$ cat config.mk
export PLATFORM = asap7
export DESIGN_NAME = quadrature_generator
export DESIGN_NICKNAME = d
export VERILOG_FILES = /design/src/rtl/quadrature_pkg.sv /design/src/rtl/quadrature_phase_timer.sv /design/src/rtl/quadrature_generator.sv
export SDC_FILE = /design/constraint.sdc
export NUM_CORES = 1
export LEC_CHECK = 0
export ABC_AREA = 1
export BUFFER_PORTS_ARGS = -buffer_cell BUFx2_ASAP7_75t_R
export CORE_UTILIZATION = 60
export CORNER = BC
export DETAILED_ROUTE_END_ITERATION = 10
export PLACE_DENSITY = 0.79
export SLEW_MARGIN = 20
export SYNTH_ARGS = -nofsm -noshare
export SYNTH_HDL_FRONTEND = slang
export SYNTH_SLANG_ARGS = --single-unit
export TNS_END_PERCENT = 30
$ cat constraint.sdc
# times in ps, capacitances in fF
create_clock -name clk -period 610 [get_ports clk]
set_clock_uncertainty 15 [all_clocks]
set_input_delay 122 -clock clk [delete_from_list [all_inputs] [get_ports clk]]
set_output_delay 122 -clock clk [all_outputs]
set_load 3 [all_outputs]
$ cat src/rtl/quadrature_pkg.sv
// Shared types for the quadrature generator and its matching pitch decoder.
// Holds the {A,B} phase encodings, the FSM state type and the phase sequencer.
package quadrature_pkg;

  localparam int QGEN_DATA_WIDTH = 32;

  typedef enum logic [1:0] {
    PH_00 = 2'b00,
    PH_01 = 2'b01,
    PH_11 = 2'b11,
    PH_10 = 2'b10
  } phase_t;

  typedef enum logic {
    IDLE = 1'b0,
    RUN  = 1'b1
  } state_t;

  // Bit 1 is A, bit 0 is B. Forward walks 00->01->11->10, reverse walks it backwards,
  // so A rises with B=1 going forward and with B=0 going in reverse.
  function automatic phase_t next_phase(input phase_t ph, input logic rev);
    phase_t nxt;
    case (ph)
      PH_00:   nxt = rev ? PH_10 : PH_01;
      PH_01:   nxt = rev ? PH_00 : PH_11;
      PH_11:   nxt = rev ? PH_01 : PH_10;
      default: nxt = rev ? PH_11 : PH_00;
    endcase
    return nxt;
  endfunction

endpackage

$ cat src/rtl/quadrature_phase_timer.sv
// Quarter-phase timer: strobes o_step on the last clock of every div-clock phase.
// A load restarts the count, treating the load cycle itself as clock 0 of the rest phase.
module quadrature_phase_timer #(
  parameter int DIV_WIDTH = 16
) (
  input  logic                 clk,
  input  logic                 rst,
  input  logic                 i_load,
  input  logic [DIV_WIDTH-1:0] i_div,
  input  logic                 i_en,
  output logic                 o_step,
  output logic [DIV_WIDTH-1:0] o_div
);

  logic [DIV_WIDTH-1:0] r_cnt;
  logic [DIV_WIDTH-1:0] r_div;
  logic [DIV_WIDTH-1:0] w_cnt_cur;
  logic [DIV_WIDTH-1:0] w_div_cur;
  logic                 w_active;

  // The step decision in the load cycle uses the incoming divider, so div=1 steps at once.
  assign w_active  = i_load || i_en;
  assign w_cnt_cur = i_load ? '0 : r_cnt;
  assign w_div_cur = i_load ? i_div : r_div;
  assign o_step    = w_active && (w_cnt_cur == (w_div_cur - DIV_WIDTH'(1)));
  assign o_div     = r_div;

  always_ff @(posedge clk) begin
    if (rst) begin
      r_cnt <= '0;
      r_div <= DIV_WIDTH'(1);
    end else begin
      if (i_load) begin
        r_div <= i_div;
      end
      if (o_step) begin
        r_cnt <= '0;
      end else if (w_active) begin
        r_cnt <= w_cnt_cur + DIV_WIDTH'(1);
      end
    end
  end

endmodule

$ cat src/rtl/quadrature_generator.sv
// A/B quadrature synthesiser: emits a signed number of full Gray cycles at div clocks per quarter.
// Optional index pulse output_Z is built only when QGEN_INDEX_EN is defined.
module quadrature_generator
  import quadrature_pkg::*;
#(
  parameter int DATA_WIDTH   = QGEN_DATA_WIDTH,
  parameter int DIV_WIDTH    = 16,
  parameter int INDEX_PERIOD = 1024
) (
  input  logic                         clk,
  input  logic                         rst,
  input  logic                         cmd_valid,
  output logic                         cmd_ready,
  input  logic signed [DATA_WIDTH-1:0] cmd_steps,
  input  logic        [DIV_WIDTH-1:0]  cmd_div,
  input  logic                         abort,
  output logic                         output_A,
  output logic                         output_B,
  output logic                         busy,
  output logic                         done,
  output logic        [DATA_WIDTH-1:0] pos_out,
  output logic                         output_Z
);

  localparam logic [DATA_WIDTH-1:0] ONE_D = DATA_WIDTH'(1);

  state_t                r_state;
  phase_t                r_phase;
  logic                  r_rev;
  logic [DATA_WIDTH-1:0] r_remaining;
  logic [DATA_WIDTH-1:0] r_pos;
  logic                  r_abort_pend;
  logic                  r_done;

  logic                  w_run;
  logic                  w_accept;
  logic                  w_zero_cmd;
  logic                  w_load;
  logic                  w_cmd_rev;
  logic                  w_rev_cur;
  logic                  w_step;
  logic                  w_wrap;
  logic                  w_last;
  logic [DIV_WIDTH-1:0]  w_div_eff;
  logic [DIV_WIDTH-1:0]  w_div_q;
  logic [DATA_WIDTH-1:0] w_steps_u;
  phase_t                w_next_phase;

  function automatic logic [DIV_WIDTH-1:0] clamp_div(input logic [DIV_WIDTH-1:0] d);
    return (d == '0) ? DIV_WIDTH'(1) : d;
  endfunction

  // Two's-complement magnitude; the most negative count maps to 2^(W-1) unsigned.
  function automatic logic [DATA_WIDTH-1:0] magnitude(input logic [DATA_WIDTH-1:0] v);
    return v[DATA_WIDTH-1] ? (~v + ONE_D) : v;
  endfunction

  assign w_run        = (r_state == RUN);
  assign w_accept     = cmd_valid && !w_run;
  assign w_zero_cmd   = (cmd_steps == '0);
  assign w_load       = w_accept && !w_zero_cmd;
  assign w_cmd_rev    = cmd_steps[DATA_WIDTH-1];
  assign w_steps_u    = cmd_steps;
  assign w_div_eff    = clamp_div(cmd_div);
  assign w_rev_cur    = w_run ? r_rev : w_cmd_rev;
  assign w_next_phase = next_phase(r_phase, w_rev_cur);
  assign w_wrap       = w_run && w_step && (w_next_phase == PH_00);
  assign w_last       = w_wrap && ((r_remaining == ONE_D) || r_abort_pend || abort);

  quadrature_phase_timer #(
    .DIV_WIDTH (DIV_WIDTH)
  ) u_timer (
    .clk    (clk),
    .rst    (rst),
    .i_load (w_load),
    .i_div  (w_div_eff),
    .i_en   (w_run),
    .o_step (w_step),
    .o_div  (w_div_q)
  );

  always_ff @(posedge clk) begin
    if (rst) begin
      r_state      <= IDLE;
      r_phase      <= PH_00;
      r_rev        <= 1'b0;
      r_pos        <= '0;
      r_abort_pend <= 1'b0;
      r_done       <= 1'b0;
    end else begin
      r_done <= 1'b0;
      case (r_state)
        IDLE: begin
          r_abort_pend <= 1'b0;
          if (w_accept) begin
            if (w_zero_cmd) begin
              r_done <= 1'b1;
            end else begin
              r_rev       <= w_cmd_rev;
              r_remaining <= magnitude(w_steps_u);
              r_state     <= RUN;
              if (w_step) begin
                r_phase <= w_next_phase;
              end
            end
          end
        end
        default: begin
          if (abort) begin
            r_abort_pend <= 1'b1;
          end
          if (w_step) begin
            r_phase <= w_next_phase;
          end
          // Counts are only retired on the return to 00, so A/B always rest at 00.
          if (w_wrap) begin
            r_remaining <= r_remaining - ONE_D;
            r_pos       <= r_rev ? (r_pos - ONE_D) : (r_pos + ONE_D);
          end
          if (w_last) begin
            r_state <= IDLE;
            r_done  <= 1'b1;
          end
        end
      endcase
    end
  end

  assign output_A  = r_phase[1];
  assign output_B  = r_phase[0];
  assign busy      = w_run;
  assign cmd_ready = !w_run;
  assign done      = r_done;
  assign pos_out   = r_pos;

`ifdef QGEN_INDEX_EN
  localparam int IDX_W = (INDEX_PERIOD > 1) ? $clog2(INDEX_PERIOD) : 1;
  localparam logic [IDX_W-1:0] IDX_MAX = IDX_W'(INDEX_PERIOD - 1);

  logic [IDX_W-1:0]     r_idx;
  logic [IDX_W-1:0]     w_idx_next;
  logic                 r_z;
  logic [DIV_WIDTH-1:0] r_z_left;

  assign w_idx_next = r_rev ? ((r_idx == '0) ? IDX_MAX : (r_idx - IDX_W'(1)))
                            : ((r_idx == IDX_MAX) ? '0 : (r_idx + IDX_W'(1)));

  // Z covers the rest quarter that follows the count landing on index 0.
  always_ff @(posedge clk) begin
    if (rst) begin
      r_idx    <= '0;
      r_z      <= 1'b0;
      r_z_left <= '0;
    end else begin
      if (r_z) begin
        if (r_z_left == '0) begin
          r_z <= 1'b0;
        end else begin
          r_z_left <= r_z_left - DIV_WIDTH'(1);
        end
      end
      if (w_wrap) begin
        r_idx <= w_idx_next;
        if (w_idx_next == '0) begin
          r_z      <= 1'b1;
          r_z_left <= w_div_q - DIV_WIDTH'(1);
        end
      end
    end
  end

  assign output_Z = r_z;
`else
  logic w_unused_cfg;
  assign w_unused_cfg = (^w_div_q) ^ (INDEX_PERIOD > 0);
  assign output_Z     = 1'b0;
`endif

endmodule
==> metrics.csv, run 1 <==
stage,metric,value,unit
floorplanning,area inside the core boundary,249.5,um^2
logic_synthesis,cell types with the highest counts after synthesis,"INVx1 (180), NOR2x1 (168), NAND2x1 (115)",
clock_network,clock network latency to the later pin of the worst-skew pair,52,ps
clock_network,H-tree depth reported by CTS,3,
logic_synthesis,total of flip-flops plus latches after synthesis,102,
finish,number of diodes,0,
placement,Placed Cells,1455,
run,number of maximum-capacitance violations,0,
clock_network,cts-stage hold buffer count,0,
timing,pin slew with the least headroom to its limit,192.3,ps
grt,GR Overflow Total,0,
logic_synthesis,top post-synthesis cells by area,"DFFHQNx1 (19%), NOR2x1 (9.6%), XOR2x2 (8.4%)",
clock_network,Resize count post-CTS,0,
grt,wire length of the first global-routing pass,4517,um
finish,cell area after layout,162.4,um^2
floorplanning,die outline area,324.0,um^2
logic_synthesis,most used flip-flop cell after synthesis,DFFHQNx1,
timing,Setup TNS,0,ps
logic_synthesis,post-synthesis cell area,153.6,um^2
routing,total M4 wirelength after detailed routing,176,um
power_and_ir_drop,PwrDens,4912,nW/um^2
routing,via total after detailed routing,10340,
finish,utilization after layout,65.11,%
clock_network,clock transition at the register clock pins on the worst setup and hold paths after CTS,25,ps
setup_path,critical path required time,638,ps
timing,headroom to the max-slew limit,39.89,%
grt,global-route usage over all layers,10.37,%
finish,share of cells above drive strength 1,32.25,%
power_and_ir_drop,Peak VDD IR,2.680,mV
timing,min cycle time layout,535.1,ps
grt,number of global-route vias before repair,9918,
timing,RSZ-0062 raised after global routing,no,
clock_network,CTS Root Cell,BUFx4,
setup_path,nature of the critical path startpoint,input pin,
finish,fin cells,1471,
routing,Antenna Nets Post-Route,0,
finish,Syn-to-layout area delta,5.762,%
placement,Worst Setup Slack post-DPL,44.85,ps
routing,routed length on M2,1119,um
timing,worst slack on hold paths,23.46,ps
logic_synthesis,post-synth net total,1342,
logic_synthesis,post-synthesis cell type with the largest combined area,DFFHQNx1,
setup_path,arrival time at the worst endpoint,563,ps
timing,ratio of final minimum period to clock period,87.72,%
floorplanning,I/O pin total,90,
placement,placer congestion estimate,0.5831,
logic_synthesis,most repeated cell in the gate-level netlist after synthesis,INVx1,
finish,number of nets in the finished design,1403,
clock_network,clock tree from TritonCTS,done,
logic_synthesis,Yosys warning total,1,
power_and_ir_drop,overall power after layout,0.7979,mW
logic_synthesis,average instance area after synthesis,0.1192,um^2
routing,total routed wirelength,2718,um
power_and_ir_drop,leakage power,101.6,nW
routing,first-iteration detailed-routing DRC count,157,
floorplanning,chip height,18.00,um
clock_network,worst-case clock buffer depth,2,
placement,PortBufs,88,
setup_path,Crit. End Element,flip-flop,
floorplanning,initial core utilization,61.57,%
outcome,outcome,"complete, no violations",
clock_network,number of clock sinks,102,
timing,number of failing hold endpoints at the final stage,0,
grt,maximum number of pins on one net before global-route repair,60,
logic_synthesis,post-synth top area share,19.37,%
logic_synthesis,post-synthesis instance total,1289,
setup_path,maximum net fanout on the critical path,58,
routing,wire per inst,1.848,um
routing,ratio of routed vias to standard cells,7.031,
clock_network,TritonCTS buffer count,9,
logic_synthesis,Post-synth ARST share,0,%
routing,length of the first detailed-routing pass in iterations,4,
logic_synthesis,sequential fraction of the synthesis area,19.37,%
timing,setup slack after layout,74.91,ps
min_path,path class of the lowest-slack min-delay path,reg2reg,
setup_path,critical path start-end classification,in2reg,
routing,DR WL M3,1358,um
floorplanning,overall die width,18.00,um
logic_synthesis,count of unique library cells instantiated by Yosys,39,
floorplanning,standard-cell rows,58,
timing,setup violators final,0,
placement,instance area at placement,160.5,um^2
routing,# DRC,0,
timing,fmax,1.869,GHz
clock_network,number of setup buffers added after CTS,0,
placement,Final HPWL DP,2108,um
timing,final max-slew violation count,0,
state kept, by name (all words and copies together) (netlist names):
signal	flops
u_timer.r_cnt	16
pos_out	32
done	1
r_phase	2
r_remaining	32
busy	1
u_timer.o_div	16
r_rev	1
r_abort_pend	1
metal layers:
metal	part of all wire, %	GRT usage, %	up-vias
M7	0	0	-
M6	0	0	0
M5	2.4	1.836	0
M4	6.5	1.958	61
M3	50	21.62	389
M2	41	24.81	5653
M1	-	-	4240
worst paths after layout:
path | from | end | slack (ps) | depth (start not counted)
min reg2reg | pos_out[1]$_SDFFE_PP0P_ | pos_out[1]$_SDFFE_PP0P_ | 23 | 1
max | cmd_steps[0] | pos_out[0]$_SDFFE_PP0P_ | 75 | 22
min | pos_out[1]$_SDFFE_PP0P_ | pos_out[1]$_SDFFE_PP0P_ | 23 | 1
max reg2reg | r_rev$_SDFFE_PP0P_ | pos_out[22]$_SDFFE_PP0P_ | 120 | 18
cell families (layout without fill, tap and decap cells):
kind of cell               count (synthesis)  after routing  synth area share, %
AOI/OAI and AO/OA                        312            312                22.69
xor gates and xnor gates                 109            109                11.39
adders and majority gates                  1              1               0.1329
buffers and inverters                    232            298                8.306
DFF                                      102            102                19.37
other                                      1              1              0.02848
and+or+nand+nor                          532            532                38.09
where the power goes:
group	internal [mW]	total (mW)	switching [mW]
Clock	0.0553	0.155	0.0997
Sequential	0.285	0.312	0.0271
Combinational	0.140	0.331	0.191
cells in the final DEF (no fill, tap or decap), types with 2 or more instances in the layout:
cell type	count
AND2x2	56
AND3x1	49
AND4x1	8
AND5x1	7
AO21x1	80
AOI211x1	23
AOI21x1	76
BUFx2	87
BUFx3	8
BUFx4	9
BUFx6f	6
DFFHQNx1	102
INVx1	179
INVx3	2
NAND2x1	115
NAND2x2	13
NAND3x1	16
NOR2x1	168
NOR2x2	42
NOR3x1	14
NOR3x2	30
OA211x2	6
OA21x2	55
OA22x2	3
OAI21x1	62
OAI22x1	3
OR2x2	5
OR3x1	2
OR4x1	6
XNOR2x2	28
XOR2x2	80
area by class of cell:
class / count / area (um^2)
sequential: 102 / 29.74
clock inverter: 6 / 0.8311
multi-input combinational: 954 / 111.0
fill: 1353 / 87.03
clock buffer: 10 / 1.152
timing repair buffer: 102 / 8.354
inverter: 180 / 7.888
tie: 1 / 0.04374
tap: 116 / 3.383
critical path, stage by stage:
cell     delay [ps]
BUFx2            15
NOR2x2           13
NAND2x2          17
NOR2x2           18
NAND2x2          18
OAI21x1          13
BUFx24           25
NAND2x1          30
OAI21x1          22
NOR2x1           17
NAND2x1          15
NOR2x1           16
NAND2x1          10
XOR2x2           29
OAI21x1          10
NOR2x1           10
NAND2x1          10
NOR2x2           17
NAND2x2          10
BUFx6f           23
AO21x1           32
NOR2x1            7
Power figures use the tool's default switching activity.
==> inputs of run 2 (changes only) <==
Settings changed: CORE_UTILIZATION 60 to 50, PLACE_DENSITY 0.79 to 0.68.
==> metrics.csv, run 2 (synthesis results as in run 1) <==
stage,metric,value,unit,change
setup_path,reg-to-reg startpoint,r_rev$_SDFFE_PP0P_,,
routing,total routed wirelength,2855,um,+5.0%
timing,min cycle time layout,529.6,ps,-5.463 ps
routing,ratio of routed vias to standard cells,6.956,,-1.1%
placement,placer congestion estimate,0.5836,,about the same
power_and_ir_drop,leakage power,103.4,nW,+1.7%
grt,wire length of the first global-routing pass,4671,um,+3.4%
routing,Antenna Nets Post-Route,0,,unchanged
run,number of maximum-capacitance violations,0,,unchanged
timing,pin slew with the least headroom to its limit,220.6,ps,+28.28 ps
finish,"commonest non-fill, non-tap cell in the layout",INVx1,,
grt,number of global-route vias before repair,9844,,-0.75%
clock_network,clock network latency to the later pin of the worst-skew pair,54,ps,+2 ps
timing,ratio of final minimum period to clock period,86.82,%,-0.90 points
floorplanning,die outline area,381.3,um^2,+18%
timing,headroom to the max-slew limit,31.05,%,-8.8 points
setup_path,nature of the critical path startpoint,input pin,,
setup_path,critical path start-end classification,in2reg,,
clock_network,clock tree from TritonCTS,done,,
routing,length of the first detailed-routing pass in iterations,3,,-1
clock_network,Resize count post-CTS,0,,unchanged
clock_network,number of clock sinks,102,,unchanged
placement,Final HPWL DP,2221,um,+5.4%
min_path,end of the worst hold path,pos_out[1]$_SDFFE_PP0P_,,
finish,number of nets in the finished design,1410,,+0.50%
min_path,Hold Path Origin,pos_out[1]$_SDFFE_PP0P_,,
floorplanning,I/O pin total,90,,unchanged
clock_network,TritonCTS buffer count,9,,unchanged
placement,PortBufs,88,,unchanged
floorplanning,standard-cell rows,64,,+10%
min_path,Cells on Worst Hold Path,1,,unchanged
finish,Syn-to-layout area delta,7.072,%,
power_and_ir_drop,PwrDens,5312,nW/um^2,+8.1%
floorplanning,overall die width,19.53,um,+8.5%
routing,wire per inst,1.916,um,+3.7%
timing,setup slack after layout,80.37,ps,+5.463 ps
setup_path,R2R depth,18,,unchanged
clock_network,clock transition at the register clock pins on the worst setup and hold paths after CTS,24,ps,about the same
grt,GR Overflow Total,0,,unchanged
min_path,path class of the lowest-slack min-delay path,reg2reg,,
placement,Worst Setup Slack post-DPL,26.25,ps,-18.60 ps
clock_network,number of setup buffers added after CTS,0,,unchanged
clock_network,CTS Root Cell,BUFx4,,
clock_network,cts-stage hold buffer count,0,,unchanged
floorplanning,area inside the core boundary,302.3,um^2,+21%
outcome,outcome,"complete, no violations",,
setup_path,critical path required time,638,ps,about the same
setup_path,Crit. End Element,flip-flop,,
finish,share of cells above drive strength 1,32.60,%,+0.35 points
timing,Setup TNS,0,ps,unchanged
setup_path,maximum net fanout on the critical path,20,,-66%
finish,total of fill cells in the finished design,1711,,+26%
setup_path,Worst setup startpoint,cmd_steps[17],,
timing,setup violators final,0,,unchanged
timing,number of failing hold endpoints at the final stage,0,,unchanged
routing,via total after detailed routing,10360,,+0.20%
timing,fmax,1.888,GHz,+1.0%
grt,global-route usage over all layers,9.238,%,-1.1 points
setup_path,endpoint of the most critical register-to-register path,pos_out[22]$_SDFFE_PP0P_,,
clock_network,H-tree depth reported by CTS,3,,unchanged
setup_path,setup slack of the worst register-to-register path,144,ps,+24 ps
floorplanning,initial core utilization,50.80,%,-11 points
power_and_ir_drop,Peak VDD IR,2.161,mV,-19%
grt,maximum number of pins on one net before global-route repair,51,,-15%
finish,number of diodes,0,,unchanged
finish,"commonest non-fill, non-tap cells in the layout","INVx1 (179), NOR2x1 (168), NAND2x1 (115), DFFHQNx1 (102), BUFx2 (87)",,
finish,area of combinational cells with multiple inputs,111.0,um^2,unchanged
finish,footprint of the flip-flops and latches,29.74,um^2,unchanged
floorplanning,chip height,19.53,um,+8.5%
routing,first-iteration detailed-routing DRC count,208,,+32%
timing,final max-slew violation count,0,,unchanged
timing,RSZ-0062 raised after global routing,no,,
clock_network,worst-case clock buffer depth,2,,unchanged
routing,# DRC,0,,unchanged
setup_path,arrival time at the worst endpoint,558,ps,-5 ps
## run 2: worst max-delay path: stages
cell and delay [ps]:
BUFx2 16, NOR2x1 16, NAND2x2 16, NOR2x1 12, NAND2x1 13, INVx1 11
AOI21x1 34, BUFx3 42, NOR2x1 30, NAND2x1 17, OAI21x1 14, NOR2x1 14
NOR2x1 13, OAI21x1 8, NOR2x1 9, NAND2x1 12, NOR2x1 9, NAND2x1 13
NOR2x2 18, AOI21x1 46, BUFx6f 34, NOR3x1 13, NOR2x1 11
## run 2: worst max path at each step
stage / endpoint / slack [ps] / depth (start not counted)
after floorplan: r_remaining[10]$_DFFE_PP_ / 97 / 22
after global placement: r_remaining[25]$_DFFE_PP_ / 25 / 23
after detailed placement: r_remaining[7]$_DFFE_PP_ / 26 / 23
after CTS: r_remaining[0]$_DFFE_PP_ / 85 / 23
after global routing: r_remaining[0]$_DFFE_PP_ / 62 / 22
final: r_remaining[0]$_DFFE_PP_ / 80 / 23
## run 2: per-stage QoR
stage	utilization, %	total power [mW]	instance area (um^2)	hold WS (ps)	cells
6_report	54.39	0.8735	164.4	22.88	1490
3_3_place_gp	53.33	0.6525	161.2	21.01	1474
4_1_cts	54.39	0.8773	164.4	23.35	1490
2_1_floorplan	-	0.6208	153.6	20.14	1289
3_5_place_dp	53.33	0.6544	161.2	22.62	1474
5_1_grt	54.39	0.8989	164.4	23.67	1490
## run 2: power by group
part | internal (mW) | total (mW) | switching [mW]
sequential | 0.285 | 0.312 | 0.0271
combinational | 0.140 | 0.332 | 0.192
clock | 0.127 | 0.229 | 0.102
total | 0.553 | 0.874 | 0.321
## run 2: layout make-up
| cell class | count | area share [%] |
|---|---|---|
| clock inverters | 3 | 0.3280 |
| clock buffers | 13 | 1.622 |
| inverters | 180 | 4.797 |
| well taps | 128 | 2.270 |
| repair buffers | 109 | 5.346 |
| flip-flops and latches | 102 | 18.09 |
| multi-input cells | 954 | 67.52 |
| tie cells | 1 | 0.02660 |
## run 2: per-layer routing
metal	routed length, um	global-route usage, %	up-vias
M7	0	0	-
M6	0	0	0
M5	75	2.136	0
M4	176	1.862	68
M3	1371	18.19	406
M2	1232	22.65	5636
M1	-	-	4254
==> inputs of run 3 (changes only) <==
Settings changed: CORE_UTILIZATION 50 to 55, PLACE_DENSITY 0.68 to 0.74.
==> metrics.csv, run 3 (synthesis results as in run 1) <==
stage,metric,value,unit,change
outcome,outcome,"complete, no violations",,
placement,placer congestion estimate,0.5594,,-4.1%
routing,# DRC,0,,unchanged
finish,"commonest non-fill, non-tap cell in the layout",INVx1,,
clock_network,H-tree depth reported by CTS,3,,unchanged
power_and_ir_drop,PwrDens,5007,nW/um^2,-5.7%
timing,setup violators final,0,,unchanged
floorplanning,standard-cell rows,61,,-4.7%
routing,wire per inst,1.872,um,-2.3%
grt,GR Overflow Total,0,,unchanged
routing,Antenna Nets Post-Route,0,,unchanged
grt,grt M3 use,20.55,%,+2.4 points
timing,number of failing hold endpoints at the final stage,0,,unchanged
clock_network,Resize count post-CTS,0,,unchanged
setup_path,nature of the critical path startpoint,input pin,,
finish,number of nets in the finished design,1408,,-0.14%
grt,global-route track usage on M2,22.98,%,+0.33 points
grt,global-route usage over all layers,9.738,%,+0.50 points
finish,share of cells above drive strength 1,32.40,%,-0.20 points
setup_path,buffers and inverters on the worst path,3,,-1
placement,PortBufs,88,,unchanged
run,number of maximum-capacitance violations,0,,unchanged
placement,Final HPWL DP,2175,um,-2.1%
grt,maximum number of pins on one net before global-route repair,61,,+20%
routing,total routed wirelength,2770,um,-3.0%
setup_path,delay of the slowest cell on the worst path,31,ps,-15 ps
finish,number of diodes,0,,unchanged
setup_path,cell family with the largest share of critical-path delay,simple AND/OR/NAND/NOR gates,,
timing,worst slack on hold paths,22.22,ps,-0.6627 ps
clock_network,cts-stage hold buffer count,0,,unchanged
grt,number of global-route vias before repair,9840,,-0.041%
finish,"commonest non-fill, non-tap cells in the layout","INVx1 (179), NOR2x1 (168), NAND2x1 (115), DFFHQNx1 (102), BUFx2 (87)",,
setup_path,setup slack of the worst register-to-register path,144,ps,about the same
setup_path,maximum net fanout on the critical path,31,,+55%
setup_path,arrival time at the worst endpoint,540,ps,-18 ps
power_and_ir_drop,leakage power,102.3,nW,-1.1%
timing,fmax,1.945,GHz,+3.0%
setup_path,cells along the critical path,BUFx2 -> NOR2x2 -> NAND2x2 -> NOR2x2 -> NAND2x2 -> OAI21x1 -> BUFx6f -> NAND2x1 -> OAI21x1 -> NOR2x1 -> NAND2x1 -> NOR2x1 -> NAND2x1 -> XOR2x2 -> OAI21x1 -> NOR2x1 -> NAND2x1 -> NOR2x2 -> AOI21x1 -> BUFx6f -> NOR3x2 -> NOR2x2,,
grt,wire length of the first global-routing pass,4514,um,-3.4%
floorplanning,overall die width,18.71,um,-4.2%
clock_network,worst-case clock buffer depth,2,,unchanged
grt,M4 global-route usage,1.986,%,+0.12 points
clock_network,clock network latency to the later pin of the worst-skew pair,51,ps,-3 ps
floorplanning,I/O pin total,90,,unchanged
timing,min cycle time layout,514.1,ps,-15.49 ps
timing,Setup TNS,0,ps,unchanged
floorplanning,area inside the core boundary,273.9,um^2,-9.4%
clock_network,clock transition at the register clock pins on the worst setup and hold paths after CTS,24,ps,about the same
power_and_ir_drop,Peak VDD IR,2.513,mV,+16%
routing,length of the first detailed-routing pass in iterations,3,,unchanged
floorplanning,chip height,18.71,um,-4.2%
timing,pin slew with the least headroom to its limit,248.2,ps,+27.61 ps
routing,first-iteration detailed-routing DRC count,145,,-30%
finish,Syn-to-layout area delta,6.198,%,
min_path,path class of the lowest-slack min-delay path,reg2reg,,
timing,final max-slew violation count,0,,unchanged
finish,total of fill cells in the finished design,1552,,-9.3%
routing,via total after detailed routing,10360,,-0.048%
clock_network,clock tree from TritonCTS,done,,
setup_path,Crit. End Element,flip-flop,,
clock_network,TritonCTS buffer count,9,,unchanged
clock_network,number of setup buffers added after CTS,0,,unchanged
routing,ratio of routed vias to standard cells,6.999,,+0.63%
timing,ratio of final minimum period to clock period,84.28,%,-2.5 points
timing,RSZ-0062 raised after global routing,no,,
setup_path,CP max-delay cell,BUFx6f,,
clock_network,CTS Root Cell,BUFx4,,
floorplanning,initial core utilization,56.07,%,+5.3 points
floorplanning,die outline area,350.1,um^2,-8.2%
setup_path,critical path required time,636,ps,-2 ps
setup_path,critical path start-end classification,in2reg,,
timing,headroom to the max-slew limit,22.43,%,-8.6 points
clock_network,number of clock sinks,102,,unchanged
grt,layer with the highest usage,M2,,
-- run 3: cell types whose count changed in the layout (fill, tap and decap cells not counted) --
cell / change
BUFx12: +2
BUFx24: -3
BUFx3: -1
BUFx6f: -1
CKINVDCx5p33: -1
CKINVDCx6p67: +1
INVx3: -1
INVx5: +1
INVx8: -1
-- run 3: worst paths after layout --
kind,start,to,depth (start not counted)
max reg2reg,r_rev$_SDFFE_PP0P_,pos_out[22]$_SDFFE_PP0P_,18
min,pos_out[1]$_SDFFE_PP0P_,pos_out[1]$_SDFFE_PP0P_,1
max,cmd_steps[0],r_remaining[12]$_DFFE_PP_,22
min reg2reg,pos_out[1]$_SDFFE_PP0P_,pos_out[1]$_SDFFE_PP0P_,1
-- run 3: power by group --
group | switching [mW] | internal [mW] | total (mW) | leakage (nW)
Combinational | 0.191 | 0.139 | 0.330 | 84.4
Clock | 0.0912 | 0.0828 | 0.174 | 1.80
Sequential | 0.0274 | 0.285 | 0.312 | 16.1
-- run 3: through the flow --
step	power, mW	worst slack [ps]	util [%]	cells	area (um^2)
after floorplan	0.6208	96.60	-	1289	153.6
after global placement	0.6493	54.38	58.71	1466	160.8
final	0.8166	95.87	59.54	1480	163.1
after global routing	0.8410	86.51	59.54	1480	163.1
after detailed placement	0.6520	49.47	58.71	1466	160.8
after CTS	0.8198	107.2	59.54	1480	163.1
-- run 3: area by class of cell --
cell class              instances  area (um^2)  share of cell area [%]
clock buffers                  12        1.823                   1.117
clock inverters                 2       0.4520                  0.2771
inverters                     180        7.888                   4.836
multi-input cells             954        111.0                   68.08
flip-flops and latches        102        29.74                   18.24
well taps                     122        3.558                   2.181
tie cells                       1      0.04374                 0.02682
repair buffers                107        8.558                   5.247
-- run 3: worst register-to-register path, stage by stage (launching register included) --
cell,delay (ps)
DFFHQNx1,39
BUFx3,44
INVx1,88
FAx1,47
INVx1,16
AND3x1,21
AND2x2,18
OAI21x1,13
NAND2x1,12
AO21x1,20
AO21x1,20
AO21x1,21
NAND2x1,10
NAND2x1,11
NAND2x1,11
NAND2x1,7
XOR2x2,24
OAI21x1,8
AOI21x1,10
-- run 3: per-layer routing --
layer  up-vias  part of all wire [%]  wire (um)
M7           -                     0          0
M6           0                     0          0
M5           0                   1.9         53
M4          61                   6.2        172
M3         373                    50       1394
M2        5675                    42       1150
M1        4250                     -          -
